**src/rtl/dut_err_monitor.sv**
```systemverilog
// Error monitor: counts data/state error pulses, timestamps them relative to arm,
// and queues per-cycle error records in a small FIFO for a downstream consumer.
module dut_err_monitor #(
    parameter int unsigned CNT_W = 16,
    parameter int unsigned TS_W  = 32,
    parameter int unsigned DEPTH = 4
) (
    input  logic              clk_i,
    input  logic              rst_ni,
    input  logic              arm_i,
    input  logic              clr_i,
    input  logic              err_data_i,
    input  logic              err_state_i,
    output logic              rec_valid_o,
    input  logic              rec_ready_i,
    output logic [TS_W-1:0]   rec_ts_o,
    output logic [1:0]        rec_type_o,
    output logic [CNT_W-1:0]  data_cnt_o,
    output logic [CNT_W-1:0]  state_cnt_o,
    output logic [TS_W-1:0]   first_ts_o,
    output logic [1:0]        state_o,
    output logic              ovf_o
);

    localparam int unsigned PTR_W = (DEPTH > 1) ? $clog2(DEPTH) : 1;
    localparam int unsigned OCC_W = $clog2(DEPTH + 1);

    typedef enum logic [1:0] {
        S_IDLE  = 2'b00,
        S_ARMED = 2'b01,
        S_FAULT = 2'b10
    } state_e;

    typedef struct packed {
        logic [TS_W-1:0] ts;
        logic [1:0]      typ;
    } rec_t;

    state_e             state_q;
    logic [TS_W-1:0]    ts_q;
    logic [TS_W-1:0]    first_ts_q;
    logic [CNT_W-1:0]   data_cnt_q;
    logic [CNT_W-1:0]   state_cnt_q;
    logic               ovf_q;
    rec_t               mem_q [DEPTH];
    logic [PTR_W-1:0]   wr_ptr_q;
    logic [PTR_W-1:0]   rd_ptr_q;
    logic [OCC_W-1:0]   occ_q;
    logic               rec_valid_q;
    rec_t               head_q;

    logic               active;
    logic               any_err;
    logic               push_req;
    logic               pop;
    logic               full;
    logic               push;
    logic               drop;
    logic [PTR_W-1:0]   rd_ptr_d;
    logic [OCC_W-1:0]   occ_d;
    logic [OCC_W-1:0]   remain;
    rec_t               new_rec;
    rec_t               head_d;

    // FIFO bookkeeping; the head register always mirrors the oldest entry
    always_comb begin
        active   = (state_q != S_IDLE);
        any_err  = err_data_i | err_state_i;
        push_req = active & any_err;
        pop      = rec_valid_q & rec_ready_i;
        full     = (occ_q == OCC_W'(DEPTH));
        push     = push_req & (~full | pop);
        drop     = push_req & full & ~pop;
        rd_ptr_d = pop ? rd_ptr_q + PTR_W'(1) : rd_ptr_q;
        occ_d    = occ_q + OCC_W'(push) - OCC_W'(pop);
        remain   = occ_q - OCC_W'(pop);
        new_rec  = '{ts: ts_q, typ: {err_state_i, err_data_i}};
        head_d   = head_q;
        if (remain != '0) begin
            head_d = mem_q[rd_ptr_d];
        end else if (push) begin
            head_d = new_rec;
        end
    end

    // Record storage needs no reset: entries are only read once written
    always_ff @(posedge clk_i) begin
        if (!clr_i && push) begin
            mem_q[wr_ptr_q] <= new_rec;
        end
    end

    always_ff @(posedge clk_i or negedge rst_ni) begin
        if (!rst_ni) begin
            state_q     <= S_IDLE;
            ts_q        <= '0;
            first_ts_q  <= '0;
            data_cnt_q  <= '0;
            state_cnt_q <= '0;
            ovf_q       <= 1'b0;
            wr_ptr_q    <= '0;
            rd_ptr_q    <= '0;
            occ_q       <= '0;
            rec_valid_q <= 1'b0;
            head_q      <= '0;
        end else if (clr_i) begin
            state_q     <= S_IDLE;
            ts_q        <= '0;
            first_ts_q  <= '0;
            data_cnt_q  <= '0;
            state_cnt_q <= '0;
            ovf_q       <= 1'b0;
            wr_ptr_q    <= '0;
            rd_ptr_q    <= '0;
            occ_q       <= '0;
            rec_valid_q <= 1'b0;
            head_q      <= '0;
        end else begin
            unique case (state_q)
                S_IDLE: begin
                    if (arm_i) begin
                        state_q <= S_ARMED;
                    end
                end
                S_ARMED: begin
                    if (any_err) begin
                        state_q    <= S_FAULT;
                        first_ts_q <= ts_q;
                    end
                end
                S_FAULT: state_q <= S_FAULT;
                default: state_q <= S_IDLE;
            endcase

            ts_q <= active ? ts_q + TS_W'(1) : '0;

            // Saturating totals, counted even when the record itself is dropped
            if (active && err_data_i && (data_cnt_q != '1)) begin
                data_cnt_q <= data_cnt_q + CNT_W'(1);
            end
            if (active && err_state_i && (state_cnt_q != '1)) begin
                state_cnt_q <= state_cnt_q + CNT_W'(1);
            end
            if (drop) begin
                ovf_q <= 1'b1;
            end

            if (push) begin
                wr_ptr_q <= wr_ptr_q + PTR_W'(1);
            end
            rd_ptr_q    <= rd_ptr_d;
            occ_q       <= occ_d;
            rec_valid_q <= (occ_d != '0);
            head_q      <= head_d;
        end
    end

    assign rec_valid_o = rec_valid_q;
    assign rec_ts_o    = head_q.ts;
    assign rec_type_o  = head_q.typ;
    assign data_cnt_o  = data_cnt_q;
    assign state_cnt_o = state_cnt_q;
    assign first_ts_o  = first_ts_q;
    assign state_o     = state_q;
    assign ovf_o       = ovf_q;

endmodule

```
**config.mk**
```make
export PLATFORM = ihp-sg13g2
export DESIGN_NAME = dut_err_monitor
export DESIGN_NICKNAME = d
export VERILOG_FILES = /design/src/rtl/dut_err_monitor.sv
export SDC_FILE = /design/constraint.sdc
export NUM_CORES = 1
export LEC_CHECK = 0
export BUFFER_PORTS_ARGS = -buffer_cell sg13g2_buf_2
export CAP_MARGIN = 15
export CORE_UTILIZATION = 35
export CTS_BUF_LIST = sg13g2_buf_16
export CTS_CLUSTER_SIZE = 7
export DETAILED_ROUTE_END_ITERATION = 10
export PLACE_DENSITY_LB_ADDON = 0.05
export SETUP_SLACK_MARGIN = 0.3
export SLEW_MARGIN = 20
export SYNTH_ARGS = -nofsm -noshare
export SYNTH_HDL_FRONTEND = slang
export SYNTH_SLANG_ARGS = --single-unit
```
**constraint.sdc**
```tcl
create_clock -name clk_i -period 1.7 [get_ports clk_i]
set_input_delay 0.085 -clock clk_i [delete_from_list [all_inputs] [get_ports clk_i]]
set_output_delay 0.085 -clock clk_i [all_outputs]
set_load 0.01 [all_outputs]
```
==> results by group, run 1 <==
Run status
  • Run status: complete, no violations

Timing
  • Max-slew violation count: 0
  • Max-fanout violation count: 0
  • Fin worst setup slack: 0.374 ns
  • # setup viols final: 0
  • Setup_tns: 0 ns
  • RSZ-0062 raised after global routing: yes
  • Least-Margin Pin Slew: 0.291 ns
  • Minimum clock period: 1.33 ns
  • Slew margin rel.: 88.4%
  • Endpoints failing hold: 0
  • Setup Skew: 0.00642 ns
  • Max Clock Freq: 754 MHz
  • Period utilization: 78.0%

Placement
  • Placement Setup Slack: 0.0963 ns
  • Routability congestion estimate: 0.463
  • HPWL Detailed: 36800 µm
  • Port buffer count: 108

Clocking
  • Root cell of the clock tree: buf_16
  • H-Tree Depth: 3
  • CTS tree: built
  • Worst skew pair latency: 0.27 ns
  • Clk slew on worst S/H paths: 0.02 ns
  • CTS sink count: 277
  • Cts bufs inserted: 49
  • Cts hold-fix bufs: 0
  • CTS max path bufs: 3

GRT
  • Overflow after GRT: 0
  • Pin count of the biggest net entering global routing: 9
  • Tot GR Track Use: 7.39%
  • Grt Metal3 use: 12.9%
  • Metal4 Resource Use GR: 0%
  • Routing usage on Metal2: 17.0%
  • GRT Max-Usage Layer: Metal2
  • Antenna violations before repair: 0
  • First-pass GRT wire length: 76200 µm
  • Vias in the first global route: 10.3k

Logic synthesis
  • Yosys warning total: 1
  • Yosys cell types: 36
  • Register bit count reported by yosys: 277
  • Top_reg_cell synth: dfrbpq_1
  • Post-synthesis sequential area ratio: 55.6%
  • Synthesized cell area: 24400 µm²
  • Syn Inst Count: 1198
  • Syn Area/Cell: 20.4 µm²

Critical path
  • CP required: 1.85 ns
  • Worst path slowest cell: and4_2
  • Critical Path AT: 1.47 ns
  • Worst R2R Path Depth: 5
  • Crit path launch type: flop
  • Endpoint class of the critical path: flop
  • Critical path class: reg -> reg
  • Critical Path, Cell by Cell: and4_2 -> and4_1 -> and4_2 -> and3_2 -> mux2_1
  • Most used cell, CP: and4_2
  • Worst setup path startpoint: state_cnt_o[5]$_DFFE_PN0P_
  • CP max stage delay: 0.24 ns
  • Worst-path fanout max: 6
  • Worst R2R Start: state_cnt_o[5]$_DFFE_PN0P_

Route
  • Post-DR wirelength/cell: 32.3 µm
  • Drt drc: 0
  • DR iter-0 viols: 380
  • Total wire length: 50300 µm
  • DR vias: 9324
  • Drt via density: 5.98
  • Post-DRT Antenna Nets: 0
  • Initial DRT Pass Iterations: 4

Die
  • Core area: 68700 µm²
  • Die H: 299 µm
  • Well-Tap Cells: 0
  • Row count: 69
  • I/O pin count: 109
  • DIE AREA: 89400 µm²
  • Starting Density: 35.5%
  • Die X: 299 µm

Pwr
  • Peak supply drop: 0.0112 V
  • Total power: 17.8 mW
  • PD cells: 610 nW/µm²
  • Leakage: 2640 nW

Job
  • Max-cap viol count: 0

Min path
  • Hold path start: arm_i
  • Worst hold path depth: 3
  • Hold WC Path Type: in -> reg

Final layout
  • Diodes inserted: 0
  • Fin nets: 1566
  • Layout cell share with drive strength beyond 1: 16.6%
  • Synth-to-Final Area Change: 19.3%
## critical path, delay by kind of cell, from the launching register on
family | cells | cell delay (ns)
and+or+nand+nor | 4 | 0.82
DFF | 1 | 0.23
muxes | 1 | 0.15
## metal layers
layer | wire length [µm] | vias to the layer above
Metal1 | - | 4975
Metal2 | 26100 | 4284
Metal3 | 23800 | 65
Metal4 | 492 | 0
Metal5 | 0 | -
## final timing paths
path | slack (ns) | to
min in group asynchronous | 0.10 | first_ts_o[5]$_DFFE_PN0P_
hold reg to reg | 0.28 | first_ts_o[5]$_DFFE_PN0P_
hold / removal | 0.05 | state_o[0]$_DFFE_PN0P_
setup / recovery | 0.37 | state_cnt_o[13]$_DFFE_PN0P_
setup reg to reg | 0.37 | state_cnt_o[13]$_DFFE_PN0P_
max in group asynchronous | 1.04 | first_ts_o[12]$_DFFE_PN0P_
## registers in the layout, indices dropped and copies added (netlist names)
name,count
data_cnt_o,16
first_ts_o,32
mem_q,136
occ_q,3
ovf_o,1
rd_ptr_q,2
rec_ts_o,32
rec_type_o,2
rec_valid_o,1
state_cnt_o,16
state_o,2
ts_q,32
wr_ptr_q,2
## report_power, final
part	internal (mW)	switching (mW)
Combinational	0.841	1.03
Sequential	9.40	0.216
Clock	4.20	2.08
Total	14.4	3.32
## cells in the final DEF, fill, tap and decap left out, drive strengths merged, types with 3 or more instances in the layout
cell type | Yosys | final
buf | 127 | 351
dfrbpq | 277 | 277
mux2 | 211 | 211
tiehi | 1 | 136
nor2 | 130 | 130
nand2 | 74 | 74
o21ai | 55 | 55
and2 | 43 | 43
nor4 | 41 | 41
a221oi | 35 | 35
xor2 | 29 | 29
a21oi | 28 | 28
inv | 23 | 24
nand4 | 23 | 23
nand3 | 22 | 22
nor3 | 20 | 20
xnor2 | 12 | 12
or3 | 10 | 10
and3 | 8 | 8
a21o | 7 | 7
or2 | 7 | 7
and4 | 5 | 5
nor2b | 4 | 4
nand3b | 3 | 3
## final cells by class
type | instances | area [µm²]
inverter | 23 | 125
fill | 4168 | 39600
tie | 136 | 987
sequential | 277 | 13600
clock buffer | 49 | 2220
clock inverter | 1 | 10.9
timing repair buffer | 302 | 2870
multi-input combinational | 770 | 9310
## Yosys cell counts, types with 10 or more instances
cell type  instances  share of area (%)
a21oi_1           23               0.86
a221oi_1          35                2.1
and2_1            42                1.6
buf_1             51                1.5
buf_2             44                1.6
buf_4             12               0.71
buf_8             20                1.9
dfrbpq_1         277                 56
inv_1             23               0.51
mux2_1           211                 16
nand2_1           74                2.2
nand3_1           22               0.82
nand4_1           23                1.0
nor2_1           128                3.8
nor3_1            18               0.67
nor4_1            38                1.7
o21ai_1           55                2.0
or3_1             10               0.52
xnor2_1           12               0.71
xor2_1            29                1.7
## through the flow
stage          util, %  cell area [µm²]  hold WS (ns)  instances
2_1_floorplan        -            25400         0.182       1333
3_3_place_gp      38.5            26500         0.273       1494
3_5_place_dp      38.5            26500         0.276       1494
4_1_cts           41.9            28800       0.00609       1547
5_1_grt           42.3            29100       0.00522       1558
6_report          42.3            29100        0.0505       1558
## kinds of logic (layout without fill, tap and decap cells)
group,Yosys count,in the layout,synth area share [%]
DFF,277,277,55.6
other,1,136,0.0297
xor gates and xnor gates,41,41,2.44
muxes,211,211,15.7
and+or+nand+nor,392,392,14.2
AOI/OAI and AO/OA,126,126,5.69
buffers and inverters,150,375,6.31
## timing repair
action                                  CTS  global route
pin swaps                                 1            12
gates resized for setup                  23            41
endpoints found under the setup margin  128           168
setup buffers                             3            11
Note: power is estimated with default switching activity, not from simulation.
==> inputs of run 2 (changes only) <==
--- a/config.mk
+++ b/config.mk
@@ -5,6 +5,7 @@
 export SDC_FILE = /design/constraint.sdc
 export NUM_CORES = 1
 export LEC_CHECK = 0
+export ABC_AREA = 1
 export BUFFER_PORTS_ARGS = -buffer_cell sg13g2_buf_2
 export CAP_MARGIN = 15
 export CORE_UTILIZATION = 35
==> constraint.sdc (replaced) <==
create_clock -name clk_i -period 1.2 [get_ports clk_i]
set_input_delay 0.06 -clock clk_i [delete_from_list [all_inputs] [get_ports clk_i]]
set_output_delay 0.06 -clock clk_i [all_outputs]
set_load 0.01 [all_outputs]
==> results by group, run 2 <==
Run status
  • Run status: finished with violations (was complete, no violations)
  • Failing checks: setup timing

Clocking
  • Root cell of the clock tree: buf_16 (unchanged)
  • Cts bufs inserted: 49 (unchanged)
  • Worst skew pair latency: 0.26 ns (was 0.27 ns)
  • H-Tree Depth: 3 (unchanged)
  • Clk slew on worst S/H paths: 0.02 ns (about the same)
  • CTS sink count: 277 (unchanged)
  • CTS max path bufs: 3 (unchanged)
  • CTS tree: built (unchanged)

Timing
  • Fin worst setup slack: -1.20 ns (was 0.374 ns)
  • Setup Skew: 0.00691 ns (was 0.00642 ns)
  • Max-slew violation count: 0 (unchanged)
  • Endpoints failing hold: 0 (unchanged)
  • Period utilization: 200% (was 78.0%)
  • Minimum clock period: 2.40 ns (was 1.33 ns)
  • # setup viols final: 229 (was 0)
  • Max Clock Freq: 417 MHz (was 754 MHz)
  • RSZ-0062 raised after global routing: yes (unchanged)
  • Slew margin rel.: 87.2% (was 88.4%)
  • Least-Margin Pin Slew: 0.322 ns (was 0.291 ns)
  • Max-fanout violation count: 0 (unchanged)
  • Worst hold slack: 0.0839 ns (was 0.0505 ns)

Final layout
  • Biggest register: mem_q (unchanged)
  • Diodes inserted: 0 (unchanged)
  • Most frequent cells in the layout: 275 x o21ai_1, 272 x buf_1, 267 x dfrbpq_1 (was 274 x dfrbpq_1, 210 x mux2_1, 142 x buf_2)
  • Fin nets: 2120 (was 1566)
  • Most common cell after layout, fill and taps aside: o21ai_1 (was dfrbpq_1)
  • Max FFs per register: 136 (unchanged)
  • Synth-to-Final Area Change: 53.3% (was 19.3%)
  • Layout cell share with drive strength beyond 1: 29.9% (was 16.6%)
  • Fin util: 54.2% (was 42.3%)

Logic synthesis
  • Yosys cell types: 23 (was 36)
  • Post-synthesis sequential area ratio: 59.5% (was 55.6%)
  • Yosys warning total: 1 (unchanged)
  • Commonest cells post-synth: 277 x dfrbpq_1, 275 x o21ai_1, 268 x nand2_1 (was 277 x dfrbpq_1, 211 x mux2_1, 128 x nor2_1)
  • Synthesized cell area: 22800 µm² (was 24400 µm²)
  • Syn Area/Cell: 15.9 µm² (was 20.4 µm²)
  • Syn Inst Count: 1435 (was 1198)
  • Top post-synthesis cells by area: dfrbpq_1 59%, o21ai_1 11%, nand2_1 8.5% (was dfrbpq_1 56%, mux2_1 16%, nor2_1 3.8%)
  • Cell taking the most area after synthesis: dfrbpq_1 (unchanged)
  • Share of the synthesized area in the top cell type: 59.5% (was 55.6%)
  • Most common cell in the synthesized netlist: dfrbpq_1 (unchanged)
  • Register bit count reported by yosys: 277 (unchanged)
  • Top_reg_cell synth: dfrbpq_1 (unchanged)

GRT
  • Antenna violations before repair: 0 (unchanged)
  • First-pass GRT wire length: 78800 µm (was 76200 µm)
  • Vias in the first global route: 11.7k (was 10.3k)
  • Overflow after GRT: 0 (unchanged)
  • Tot GR Track Use: 7.85% (was 7.39%)
  • Pin count of the biggest net entering global routing: 9 (unchanged)

Route
  • Metal3 wire length: 23100 µm (was 23800 µm)
  • Drt via density: 5.32 (was 5.98)
  • Post-DRT Antenna Nets: 0 (unchanged)
  • Initial DRT Pass Iterations: 4 (unchanged)
  • Total wire length: 51700 µm (was 50300 µm)
  • DR iter-0 viols: 420 (was 380)
  • DR vias: 11.3k (was 9324)
  • Drt drc: 0 (unchanged)
  • Metal4 wire length: 796 µm (was 492 µm)
  • Post-DR wirelength/cell: 24.4 µm (was 32.3 µm)
  • Metal2 WL: 27900 µm (was 26100 µm)

Die
  • Die X: 290 µm (was 299 µm)
  • I/O pin count: 109 (unchanged)
  • Well-Tap Cells: 0 (unchanged)
  • DIE AREA: 84300 µm² (was 89400 µm²)
  • Die H: 290 µm (was 299 µm)
  • Core area: 64600 µm² (was 68700 µm²)
  • Row count: 67 (was 69)
  • Starting Density: 35.3% (was 35.5%)

Critical path
  • Worst-path fanout max: 4 (was 6)
  • CP required: 1.34 ns (was 1.85 ns)
  • Critical path class: reg -> reg (unchanged)
  • Crit path launch type: flop (unchanged)
  • Endpoint class of the critical path: flop (unchanged)
  • Critical Path AT: 2.54 ns (was 1.47 ns)

Min path
  • Hold WC Path Type: in -> reg (unchanged)

Placement
  • Port buffer count: 108 (unchanged)
  • HPWL Detailed: 37500 µm (was 36800 µm)
  • Placement Setup Slack: -1.12 ns (was 0.0963 ns)
  • Routability congestion estimate: 0.455 (was 0.463)

Pwr
  • Leakage: 2120 nW (was 2640 nW)
  • PD cells: 832 nW/µm² (was 610 nW/µm²)
  • Peak supply drop: 0.0283 V (was 0.0112 V)

Job
  • Max-cap viol count: 0 (unchanged)
run 2: critical path, cell delays in order, from the launching register on:
cell      delay, ns
dfrbpq_1       0.19
inv_2          0.04
nor3_2         0.12
nand4_1        0.12
buf_2          0.11
nor3_2         0.11
nand4_1        0.12
buf_2          0.11
nor3_2         0.11
nand4_1        0.13
buf_2          0.12
nor3_2         0.11
nand4_1        0.12
buf_4          0.12
nor3_2         0.10
nand4_1        0.17
nor3_2         0.19
nand2_2        0.09
nand2_2        0.03
nor2b_2        0.09
run 2: cells by family (layout without fill, tap and decap cells):
group	after synthesis	count (layout)	synth area share, %
buffers and inverters	246	795	6.73
AO/OA/AOI/OAI	355	355	14.1
XOR/XNOR	6	6	0.382
flip-flops	277	277	59.5
AND/OR/NAND/NOR	550	550	19.2
other	1	136	0.0318
run 2: path summary, 6_finish.rpt:
path	from	to	slack (ns)	depth (start not counted)
setup / recovery	ts_q[3]$_DFF_PN0_	ts_q[31]$_DFF_PN0_	-1.20	19
hold / removal	err_data_i	rec_type_o[0]$_DFFE_PN0P_	0.08	3
setup reg to reg	ts_q[3]$_DFF_PN0_	ts_q[31]$_DFF_PN0_	-1.20	19
hold reg to reg	mem_q[0][21]$_DFFE_PP_	mem_q[0][21]$_DFFE_PP_	0.28	2
max in group asynchronous	rst_ni	state_o[1]$_DFFE_PN0P_	0.63	3
min in group asynchronous	rst_ni	data_cnt_o[2]$_DFFE_PN0P_	0.14	1
run 2: layer usage:
metal / track usage, % / share of wire [%] / vias to the layer above
Metal3: 13.2 / 45 / 122
Metal2: 18.7 / 54 / 4978
Metal5: 0 / 0 / -
Metal1: - / - / 6175
Metal4: 0.0254 / 1.5 / 0
run 2: area by class of cell:
type / count / area [µm²]
fillers: 3589 / 29600
flip-flops and latches: 277 / 13600
multi-input cells: 911 / 8680
repair buffers: 589 / 8550
clock buffers: 49 / 2220
tie cells: 136 / 987
inverters: 149 / 885
clock inverters: 8 / 49.0
run 2: where the power goes:
group          total (mW)  switching [mW]  internal [mW]
clock                8.92            2.96           5.96
sequential           13.9           0.274           13.6
combinational        6.28            3.07           3.21
run 2: stage by stage:
stage / std cells / TNS [ns] / area, µm² / power, mW
floorplan: 1570 / -21.10 / 25200 / 16.3
global placement: 1913 / -48.40 / 28300 / 19.1
detailed placement: 1913 / -49.45 / 28300 / 19.1
CTS: 2063 / -39.25 / 32900 / 28.9
global route: 2119 / -72.30 / 35000 / 30.2
finish: 2119 / -43.33 / 35000 / 29.1
run 2: what timing repair did:
item                                    CTS  global route
hold buffers                              1             0
resized for setup                       181           197
setup buffers                            92            56
hold endpoints to repair                  1             0
endpoints found under the setup margin  273           276
pin swaps                                37            51
==> inputs of run 3 (changes only) <==
--- a/config.mk
+++ b/config.mk
@@ -8,6 +8,9 @@
 export ABC_AREA = 1
 export BUFFER_PORTS_ARGS = -buffer_cell sg13g2_buf_2
 export CAP_MARGIN = 15
+export CELL_PAD_IN_SITES_DETAIL_PLACEMENT = 0
+export CELL_PAD_IN_SITES_GLOBAL_PLACEMENT = 2
+export CORE_ASPECT_RATIO = 1.4
 export CORE_UTILIZATION = 35
 export CTS_BUF_LIST = sg13g2_buf_16
 export CTS_CLUSTER_SIZE = 7
==> results by group, run 3 (same netlist as run 2, synthesis figures left out) <==
Die
  • DIE AREA: 84500 µm² (was 84300 µm²)
  • I/O pin count: 109 (unchanged)
  • Die H: 337 µm (was 290 µm)
  • Core area: 64200 µm² (was 64600 µm²)
  • Starting Density: 35.5% (was 35.3%)
  • Row count: 79 (was 67)
  • Die X: 251 µm (was 290 µm)
  • Well-Tap Cells: 0 (unchanged)

Placement
  • Inst Count DP: 1940 (was 1913)
  • HPWL Detailed: 40500 µm (was 37500 µm)
  • Port buffer count: 108 (unchanged)
  • Routability congestion estimate: 0.463 (was 0.455)
  • Cell Area, Placed: 28400 µm² (was 28300 µm²)
  • Placement Setup Slack: -1.00 ns (was -1.12 ns)

Min path
  • Hold path start: clr_i (was err_data_i)
  • Hold WC Path Type: in -> reg (unchanged)
  • Worst hold path depth: 3 (unchanged)
  • Hold worst-path end: ovf_o$_DFFE_PN0P_ (was rec_type_o[0]$_DFFE_PN0P_)

GRT
  • Vias in the first global route: 12.1k (was 11.7k)
  • Overflow after GRT: 0 (unchanged)
  • Tot GR Track Use: 8.57% (was 7.85%)
  • Pin count of the biggest net entering global routing: 9 (unchanged)
  • First-pass GRT wire length: 83300 µm (was 78800 µm)
  • Antenna violations before repair: 0 (unchanged)

Critical path
  • CP top delay family: buffers and inverters (was simple AND/OR/NAND/NOR gates)
  • Critical path buffer and inverter count: 22 (was 5)
  • Worst-path fanout max: 2 (was 4)
  • CP required: 1.34 ns (about the same)
  • Endpoint class of the critical path: flop (unchanged)
  • R2R Setup Slk: -1.20 ns (about the same)
  • Critical path class: reg -> reg (unchanged)
  • Crit path launch type: flop (unchanged)
  • Worst path slowest cell: dfrbpq_1 (unchanged)
  • Critical Path AT: 2.54 ns (about the same)
  • Most used cell, CP: buf_1 (was nor3_2)
  • Worst R2R Start: ts_q[1]$_DFF_PN0_ (was ts_q[3]$_DFF_PN0_)
  • FF-to-FF End: ts_q[8]$_DFF_PN0_ (was ts_q[31]$_DFF_PN0_)
  • Worst R2R Path Depth: 28 (was 19)
  • CP max stage delay: 0.18 ns (was 0.19 ns)

Timing
  • # setup viols final: 231 (was 229)
  • Max-fanout violation count: 0 (unchanged)
  • Endpoints failing hold: 0 (unchanged)
  • RSZ-0062 raised after global routing: yes (unchanged)
  • Setup Skew: 0.00590 ns (was 0.00691 ns)
  • Max-slew violation count: 0 (unchanged)
  • Period utilization: 200% (about the same)
  • Least-Margin Pin Slew: 0.283 ns (was 0.322 ns)
  • Max Clock Freq: 417 MHz (about the same)
  • Setup_tns: -48.45 ns (was -43.33 ns)
  • Minimum clock period: 2.40 ns (about the same)
  • Slew margin rel.: 88.7% (was 87.2%)
  • Fin worst setup slack: -1.20 ns (about the same)

Route
  • DR iter-0 viols: 516 (was 420)
  • Post-DRT Antenna Nets: 0 (unchanged)
  • Drt via density: 5.36 (was 5.32)
  • Post-DR wirelength/cell: 25.8 µm (was 24.4 µm)
  • Drt drc: 0 (unchanged)
  • Initial DRT Pass Iterations: 4 (unchanged)
  • Total wire length: 55800 µm (was 51700 µm)
  • DR vias: 11.6k (was 11.3k)

Run status
  • Run status: finished with violations (unchanged)
  • Failing checks: setup timing (unchanged)

Final layout
  • Finished Cell Area: 35100 µm² (was 35000 µm²)
  • Most frequent cells in the layout: 295 x buf_1, 275 x o21ai_1, 267 x dfrbpq_1 (was 275 x o21ai_1, 272 x buf_1, 267 x dfrbpq_1)
  • Synth-to-Final Area Change: 53.7% (was 53.3%)
  • Biggest register: mem_q (unchanged)
  • Fin nets: 2156 (was 2120)
  • Layout cell share with drive strength beyond 1: 30.4% (was 29.9%)
  • Most common cell after layout, fill and taps aside: buf_1 (was o21ai_1)
  • Max FFs per register: 136 (unchanged)
  • Diodes inserted: 0 (unchanged)
  • Fin cells: 2160 (was 2119)

Clocking
  • CTS max path bufs: 3 (unchanged)
  • CTS sink count: 277 (unchanged)
  • Worst skew pair latency: 0.27 ns (was 0.26 ns)
  • Clk slew on worst S/H paths: 0.02 ns (about the same)
  • H-Tree Depth: 3 (unchanged)
  • Root cell of the clock tree: buf_16 (unchanged)
  • CTS tree: built (unchanged)
  • Cts bufs inserted: 49 (unchanged)

Pwr
  • PD cells: 831 nW/µm² (was 832 nW/µm²)
  • Total power: 29.1 mW (about the same)
  • Leakage: 2090 nW (was 2120 nW)
  • Peak supply drop: 0.0166 V (was 0.0283 V)

Job
  • Max-cap viol count: 0 (unchanged)
-- run 3: changes by cell type in the layout (fill, tap and decap cells not counted), moves of 3 or more --
cell     before  now
buf_1       272  295
buf_8        59   76
buf_16      125  111
buf_2       167  179
nor3_1       22   15
nor3_2       47   54
inv_1       127  131
a21oi_1      59   62
a21oi_2      20   17
nand2_1     187  184
nand2_2      84   87
-- run 3: what timing repair did --
| action | in CTS | in global routing |
|---|---|---|
| pin swaps | 51 | 50 |
| setup endpoints to repair | 272 | 273 |
| setup buffers | 109 | 48 |
| gates resized for setup | 256 | 155 |
| hold buffers | 1 | 0 |
| hold endpoints to repair | 1 | 0 |
-- run 3: final cells by class --
type | count | area (µm²)
multi-input cells | 911 | 8730
clock inverters | 13 | 76.2
repair buffers | 625 | 8560
tie cells | 136 | 987
clock buffers | 49 | 2220
fillers | 3598 | 29100
inverters | 149 | 902
flip-flops and latches | 277 | 13600
-- run 3: report_power, final --
part	switching, mW	internal [mW]
Combinational	3.09	3.18
Sequential	0.269	13.6
Clock	3.02	5.98
Total	6.38	22.8
-- run 3: worst reg2reg max path: cells and delay by family (launching register included) --
kind,cells,stage delay (ns)
buffers and inverters,22,1.50
flip-flops,1,0.18
AND/OR/NAND/NOR,6,0.58
-- run 3: per-stage QoR --
stage,hold WS (ns),utilization [%]
finish,0.163,54.6
global route,0.146,54.6
CTS,0.122,52.4
detailed placement,0.257,44.1
global placement,0.253,44.1
floorplan,0.157,-
-- run 3: worst max path at each step --
stage	from	end	cells past startpoint
floorplan	ts_q[0]$_DFF_PN0_	ts_q[31]$_DFF_PN0_	16
CTS	ts_q[3]$_DFF_PN0_	ts_q[30]$_DFF_PN0_	18
detailed placement	ts_q[2]$_DFF_PN0_	ts_q[30]$_DFF_PN0_	17
global placement	ts_q[0]$_DFF_PN0_	ts_q[30]$_DFF_PN0_	17
global route	ts_q[1]$_DFF_PN0_	ts_q[8]$_DFF_PN0_	28
finish	ts_q[1]$_DFF_PN0_	ts_q[8]$_DFF_PN0_	28
-- run 3: metal layers --
metal / wire, µm / vias up / track usage (%)
Metal5: 0 / - / 0
Metal1: - / 6253 / -
Metal3: 22600 / 157 / 12.9
Metal4: 1310 / 0 / 0.371
Metal2: 31900 / 5178 / 21.8
